<file path="src/rtl/pipeline_hazard_controller.sv">
// pipeline_hazard_controller: stall/flush sequencer for load-use, taken-branch and multi-cycle mul/div hazards
// Optional HAZARD_STALL_STATS_EN adds saturating StallCount/FlushCount outputs.
module pipeline_hazard_controller #(
    parameter int MD_LATENCY = 4,
    parameter int CNT_W      = 4
) (
    input  logic       clk,
    input  logic       rst_n,
    input  logic [4:0] IFID_Rs,
    input  logic [4:0] IFID_Rt,
    input  logic       IFID_UsesRt,
    input  logic [4:0] IDEX_Rt,
    input  logic       IDEX_MemRead,
    input  logic       IDEX_MulDivStart,
    input  logic       BranchTaken,
    output logic       PCWrite,
    output logic       IFIDWrite,
    output logic       IFID_Flush,
    output logic       IDEXWrite,
    output logic       IDEX_Bubble,
    output logic       EXMEM_Bubble,
    output logic       MulDivBusy,
    output logic       MulDivDone
`ifdef HAZARD_STALL_STATS_EN
    ,
    output logic [31:0] StallCount,
    output logic [31:0] FlushCount
`endif
);
    typedef enum logic {RUN, MD_BUSY} state_t;
    localparam logic [CNT_W-1:0] MD_INIT = CNT_W'((MD_LATENCY > 1) ? MD_LATENCY - 2 : 0);
    state_t state, state_nx;
    logic [CNT_W-1:0] cnt, cnt_nx;
    logic lu;
    assign lu = IDEX_MemRead && (IDEX_Rt != 5'd0) &&
                ((IDEX_Rt == IFID_Rs) || (IFID_UsesRt && (IDEX_Rt == IFID_Rt)));
    // State and countdown register
    always_ff @(posedge clk) begin
        if (!rst_n) begin
            state <= RUN;
            cnt   <= '0;
        end else begin
            state <= state_nx;
            cnt   <= cnt_nx;
        end
    end
    // Next state and pipeline controls; mul/div freeze holds IF/ID/EX while EX/MEM takes bubbles
    always_comb begin
        state_nx     = state;
        cnt_nx       = cnt;
        PCWrite      = 1'b1;
        IFIDWrite    = 1'b1;
        IDEXWrite    = 1'b1;
        IFID_Flush   = 1'b0;
        IDEX_Bubble  = 1'b0;
        EXMEM_Bubble = 1'b0;
        MulDivBusy   = 1'b0;
        MulDivDone   = 1'b0;
        if (!rst_n) begin
            state_nx = RUN;
            cnt_nx   = '0;
        end else if (state == RUN) begin
            if (BranchTaken) begin
                IFID_Flush  = 1'b1;
                IDEX_Bubble = 1'b1;
            end else if (IDEX_MulDivStart) begin
                if (MD_LATENCY == 1) begin
                    MulDivDone = 1'b1;
                end else begin
                    PCWrite      = 1'b0;
                    IFIDWrite    = 1'b0;
                    IDEXWrite    = 1'b0;
                    EXMEM_Bubble = 1'b1;
                    state_nx     = MD_BUSY;
                    cnt_nx       = MD_INIT;
                end
            end else if (lu) begin
                PCWrite     = 1'b0;
                IFIDWrite   = 1'b0;
                IDEX_Bubble = 1'b1;
            end
        end else begin
            MulDivBusy = 1'b1;
            if (cnt != '0) begin
                PCWrite      = 1'b0;
                IFIDWrite    = 1'b0;
                IDEXWrite    = 1'b0;
                EXMEM_Bubble = 1'b1;
                cnt_nx       = cnt - CNT_W'(1);
            end else begin
                MulDivDone = 1'b1;
                state_nx   = RUN;
            end
        end
    end
`ifdef HAZARD_STALL_STATS_EN
    // Saturating stall and flush event counters
    always_ff @(posedge clk) begin
        if (!rst_n) begin
            StallCount <= '0;
            FlushCount <= '0;
        end else begin
            if (!PCWrite && StallCount != 32'hFFFF_FFFF) StallCount <= StallCount + 32'd1;
            if (IFID_Flush && FlushCount != 32'hFFFF_FFFF) FlushCount <= FlushCount + 32'd1;
        end
    end
`endif
endmodule

</file>
<file path="config.mk">
export PLATFORM = asap7
export DESIGN_NAME = pipeline_hazard_controller
export DESIGN_NICKNAME = d
export VERILOG_FILES = /design/src/rtl/pipeline_hazard_controller.sv
export SDC_FILE = /design/constraint.sdc
export NUM_CORES = 1
export LEC_CHECK = 0
export BUFFER_PORTS_ARGS = -buffer_cell BUFx2_ASAP7_75t_R
export CAP_MARGIN = 20
export CORE_AREA = 1 1 5.7 5.9
export CORNER = TC
export CTS_BUF_LIST = BUFx8_ASAP7_75t_R
export DETAILED_ROUTE_END_ITERATION = 10
export DIE_AREA = 0 0 6.7 6.9
export GPL_ROUTABILITY_DRIVEN = 0
export PLACE_DENSITY_LB_ADDON = 0.1
export SKIP_CTS_REPAIR_TIMING = 1
export SLEW_MARGIN = 30
export SYNTH_ARGS = -nofsm -noshare
export SYNTH_HDL_FRONTEND = slang
export SYNTH_SLANG_ARGS = --single-unit
</file>
<file path="constraint.sdc">
# times in ps, capacitances in fF
create_clock -name clk -period 270 [get_ports clk]
set_input_delay 27 -clock clk [delete_from_list [all_inputs] [get_ports clk]]
set_output_delay 27 -clock clk [all_outputs]
set_load 1 [all_outputs]
</file>
==> run_results.csv, run 1 <==
group,metric,value,unit
floorplan,num_rows,17,
global_route,globalRouteOverflowTotal,0,
layout,register_area,1.46,um2
timing,finClkSkew,0.995,ps
pwr,p_leak,9.27,nW
layout,final_common_cell,"BUFx2",
layout,fill_cells,133,
setup_path,required,243,ps
setup_path,worst-path-max-fanout,5,
setup_path,worstSetupEndpointType,"primary output",
floorplan,coreArea,21.3,um2
global_route,grt_pass1_vias,669,
placed_design,io_buffers,28,
setup_path,critPathKind,"reg -> out",
floorplan,io_pins,29,
synthesis,yosys_register_bits,5,
clock_network,clock_latency,41,ps
drt,vias_per_cell,5.07,
drt,detail-route-antenna-nets,0,
timing,slew_violations,0,
clock_network,h-tree-depth,1,
layout,n_antenna_cell,0,
timing,period_share,98.2,%
job,drv_cap,0,
setup_path,cp_slowest_stage_delay,62,ps
status,status,"completed",
timing,relSlewSlack,81.8,%
timing,min_period,265,ps
drt,wl_per_cell,1.24,um
timing,fmax,3770,MHz
global_route,grt_pass1_wl,249,um
layout,drive_gt1_share,66.3,%
synthesis,synth_cells,53,
drt,vias,623,
synthesis,avgSynthCellArea,0.134,um2
setup_path,critPathLaunch,"state",
synthesis,yosys_warnings,1,
clock_network,cts_made_buffers,3,
synthesis,netlist-cell-type-count,25,
layout,final_cell_mix,"BUFx2, XNOR2x2, INVx1",
setup_path,worst_path_max_delay_cell,"DFFHQNx1",
timing,setup_viol,0,
setup_path,arrival,238,ps
layout,area_growth,55.0,%
floorplan,dieArea,46.2,um2
clock_network,clk_pin_slew_worst_paths,10,ps
pwr,powerDensity,9900,nW/um2
setup_path,startpoint_type,"register",
setup_path,r2r_start,"state",
placed_design,dp_hpwl,130,um
synthesis,syn_area,7.10,um2
pwr,ir_worst_vdd,0.00354,V
hold_path,min_from,"rst_n",
timing,final_hold_viol_count,0,
clock_network,cts_root_buffer,"BUFx8",
layout,fin_util,51.6,%
synthesis,yosysSeqAreaShare,20.5,%
timing,fin_tns_setup,0,ps
floorplan,initial_core_util,33.3,%
clock_network,cts_tree,"built",
layout,multiInputGateArea,5.03,um2
clock_network,clock_path_buffers,2,
synthesis,syn-num-nets,74,
hold_path,hold_path_class,"in -> reg",
layout,nets,111,
timing,worst_slew_pin_slew,58.1,ps
drt,wl,153,um
drt,first_pass_iters,2,
drt,wl_m4,17,um
clock_network,clock-sinks,5,
drt,drtIter0Drc,22,
global_route,grtUsageTotal,4.33,%
floorplan,die_w,6.70,um
placed_design,pre_cts_ws,46.9,ps
timing,setup_ws,4.77,ps
drt,wl_m2,52,um
drt,post-route-drc-count,0,
drt,wl_m3,61,um
global_route,grt_max_degree,8,
floorplan,chipHeight,6.90,um
setup_path,crit_chain,"INVx4 > AND5x2 > NOR3x2 > AOI21x1 > BUFx2",
## flip-flops by register name, summed over array words and instances, names as in the netlist
name / count
state: 1
cnt: 4
## final timing paths
check	depth (start not counted)	end	slack (ps)
min reg2reg	2	cnt[3]	65
min	3	cnt[0]	31
max	5	IFIDWrite	5
max reg2reg	5	cnt[2]	64
## stage by stage
| step | instance area [um2] | total power, W | cells | hold WS (ps) |
|---|---|---|---|---|
| 3_5_place_dp | 10.0 | 0.0000581 | 114 | 63.9 |
| 6_report | 11.0 | 0.000109 | 123 | 30.9 |
| 3_3_place_gp | 10.0 | 0.0000582 | 114 | 64.8 |
| 5_1_grt | 11.0 | 0.000112 | 123 | 34.2 |
| 4_1_cts | 10.6 | 0.000107 | 118 | 32.1 |
| 2_1_floorplan | 7.10 | 0.0000481 | 53 | 44.0 |
## final cells by class
type / instances / area share (%)
Clock buffer: 3 / 4.77
Clock inverter: 1 / 0.397
Inverter: 8 / 3.58
Multi-Input combinational cell: 38 / 45.7
Sequential cell: 5 / 13.2
Tap cell: 34 / 9.01
Timing Repair Buffer: 34 / 23.3
## worst max-delay path: cells and delay by family, from the launching register on
family	cells	cell delay, ps
DFF	1	62
buffers and inverters	2	36
AOI/OAI and AO/OA	1	19
and+or+nand+nor	2	78
## kinds of logic (layout without fill, tap and decap cells)
family / count (synthesis) / count (layout) / share of synthesized area [%]
AO/OA/AOI/OAI: 10 / 10 / 15.2
XOR/XNOR: 11 / 11 / 24.8
buffers and inverters: 10 / 46 / 8.62
flip-flops: 5 / 5 / 20.5
AND/OR/NAND/NOR: 17 / 17 / 30.8
## routing by layer
metal / track usage (%) / share of wire (%)
M7: 0 / 0
M2: 8.01 / 34
M5: 4.15 / 14
M4: 3.02 / 11
M3: 6.69 / 40
M6: 0 / 0
## cell usage after synthesis
| library cell | n | area [um2] |
|---|---|---|
| AND2x2 | 3 | 0.262 |
| AND3x1 | 2 | 0.175 |
| AND4x1 | 1 | 0.102 |
| AND4x2 | 1 | 0.117 |
| AND5x1 | 2 | 0.233 |
| AND5x2 | 1 | 0.292 |
| AO21x1 | 2 | 0.175 |
| AO21x2 | 1 | 0.102 |
| AOI21x1 | 3 | 0.350 |
| BUFx2 | 1 | 0.0729 |
| BUFx6f | 1 | 0.146 |
| DFFHQNx1 | 5 | 1.46 |
| INVx1 | 7 | 0.306 |
| INVx4 | 1 | 0.0875 |
| NAND2x1 | 1 | 0.0875 |
| NAND3x1 | 1 | 0.160 |
| NOR3x1 | 1 | 0.160 |
| NOR3x2 | 1 | 0.292 |
| OA211x2 | 2 | 0.233 |
| OA21x2 | 1 | 0.102 |
| OAI21x1 | 1 | 0.117 |
| OR3x1 | 1 | 0.0875 |
| OR4x1 | 1 | 0.102 |
| OR5x1 | 1 | 0.117 |
| XNOR2x2 | 11 | 1.76 |
## power breakdown
group,switching (W),internal (W)
sequential,0.00000151,0.0000243
clock,0.0000107,0.0000380
combinational,0.0000139,0.0000206
(Power assumes the default switching activity.)
==> run 2: changes to the inputs <==
- CAP_MARGIN: 20 -> not set
- CTS_BUF_LIST: BUFx8_ASAP7_75t_R -> not set
==> run 2 against run 1 <==
Hold slack improved by 5.1 ps; maximum frequency up 1.4%; setup slack better by 3.7 ps; clock skew grew 0.48 ps; critical path depth is 1 lower; utilization fell by 3.4 points; design area decreased by 6.5%; register-to-register slack improved by 15 ps; critical endpoint unchanged.
==> run_results.csv, run 2 (same netlist as run 1, synthesis figures left out) <==
group,metric,value,unit
setup_path,startpoint_type,"register",
drt,detail-route-antenna-nets,0,
placed_design,dp_cells,114,
setup_path,required,243,ps
setup_path,crit_path_end,"IFIDWrite",
clock_network,clk_pin_slew_worst_paths,12,ps
floorplan,dieArea,46.2,um2
clock_network,clock_path_buffers,2,
timing,period_share,96.8,%
setup_path,critPathLaunch,"cnt[1]",
drt,vias_per_cell,4.93,
global_route,grt_max_degree,8,
floorplan,num_rows,17,
drt,first_pass_iters,2,
drt,wl_m3,53,um
timing,slew_violations,0,
pwr,p_leak,8.05,nW
floorplan,initial_core_util,33.3,%
setup_path,r2r_start,"cnt[1]",
layout,nets,106,
setup_path,rr_worst_depth,3,
global_route,grt_pass1_vias,666,
layout,largest-register,"cnt",
clock_network,clock-sinks,5,
pwr,ir_worst_vdd,0.00352,V
timing,setup_viol,0,
global_route,grt_pass1_wl,246,um
timing,worst_slew_pin_slew,58.5,ps
floorplan,chipHeight,6.90,um
layout,n_antenna_cell,0,
setup_path,critPathKind,"reg -> out",
setup_path,worstSetupEndpointType,"primary output",
layout,largest_register_ffs,4,
placed_design,dp_hpwl,130,um
placed_design,io_buffers,28,
layout,fill_cells,135,
status,status,"completed",
drt,wl_m4,15,um
layout,final_common_cell,"BUFx2",
clock_network,cts_tree,"built",
drt,post-route-drc-count,0,
timing,rsz0062_at_grt,"false",
clock_network,cts_made_buffers,3,
clock_network,cts_root_buffer,"BUFx2",
drt,wl,141,um
clock_network,h-tree-depth,1,
layout,top_regs,"cnt: 4 flops, state: 1 flops",
setup_path,arrival,234,ps
drt,vias,582,
hold_path,min_from,"rst_n",
timing,relSlewSlack,81.7,%
timing,fin_tns_setup,0,ps
timing,finClkSkew,1.48,ps
layout,final_cell_mix,"BUFx2, XNOR2x2, INVx1",
global_route,globalRouteOverflowTotal,0,
layout,fin_util,48.3,%
global_route,grtUsageTotal,4.17,%
floorplan,die_w,6.70,um
timing,holdWs,36.0,ps
hold_path,hold_path_class,"in -> reg",
floorplan,coreArea,21.3,um2
drt,wl_m2,52,um
layout,stdcell_count,118,
pwr,powerDensity,7860,nW/um2
layout,drive_gt1_share,65.5,%
timing,fmax,3820,MHz
job,drv_cap,0,
setup_path,worst-path-max-fanout,5,
drt,wl_per_cell,1.19,um
timing,final_hold_viol_count,0,
setup_path,r2r_setup_slack,79,ps
timing,min_period,261,ps
setup_path,timing.rr.end,"cnt[2]",
floorplan,io_pins,29,
layout,area_growth,45.0,%
clock_network,clock_latency,35,ps
drt,drtIter0Drc,25,
==> run 2: changes by cell type in the layout (fill, tap and decap cells not counted) <==
cell / delta
BUFx2: +4
BUFx8: -3
INVx1: -1
BUFx3: -5
==> run 2: worst max-delay path, cell delays in order (launching register included) <==
cell and delay (ps):
DFFHQNx1 72, AND5x2 59, NOR3x2 26, AOI21x1 19, BUFx2 22
==> run 2: worst min path at each step <==
stage,endpoint,slack [ps],depth (start not counted)
final,cnt[0],36,3
after global placement,cnt[3],65,2
after CTS,cnt[0],36,3
after global routing,cnt[0],38,3
after floorplan,cnt[0],44,2
after detailed placement,cnt[3],64,2
==> run 2: final cells by class <==
cell class | count | area [um2] | share of cell area [%]
Tap cell | 34 | 0.991 | 9.63
Timing Repair Buffer | 29 | 2.13 | 20.7
Inverter | 8 | 0.394 | 3.82
Sequential cell | 5 | 1.46 | 14.2
Multi-Input combinational cell | 38 | 5.03 | 48.9
Clock buffer | 4 | 0.292 | 2.83
==> run 2: per-stage QoR <==
stage,area (um2),total power [W],worst slack (ps)
2_1_floorplan,7.10,0.0000481,46.4
3_3_place_gp,10.0,0.0000582,50.2
3_5_place_dp,10.0,0.0000581,46.9
4_1_cts,10.3,0.0000815,7.19
5_1_grt,10.3,0.0000840,0.732
6_report,10.3,0.0000809,8.52
==> run 2: power by group <==
part	internal (W)	switching (W)
combinational	0.0000185	0.0000125
clock	0.0000148	0.00000880
sequential	0.0000242	0.00000221
total	0.0000575	0.0000235
==> run 2: layer usage <==
layer	GRT usage, %	vias up	share of wire (%)
M7	0	-	0
M6	0	0	0
M5	3.34	0	14
M4	3.02	19	11
M3	6.63	39	38
M2	8.01	279	37
M1	-	245	-
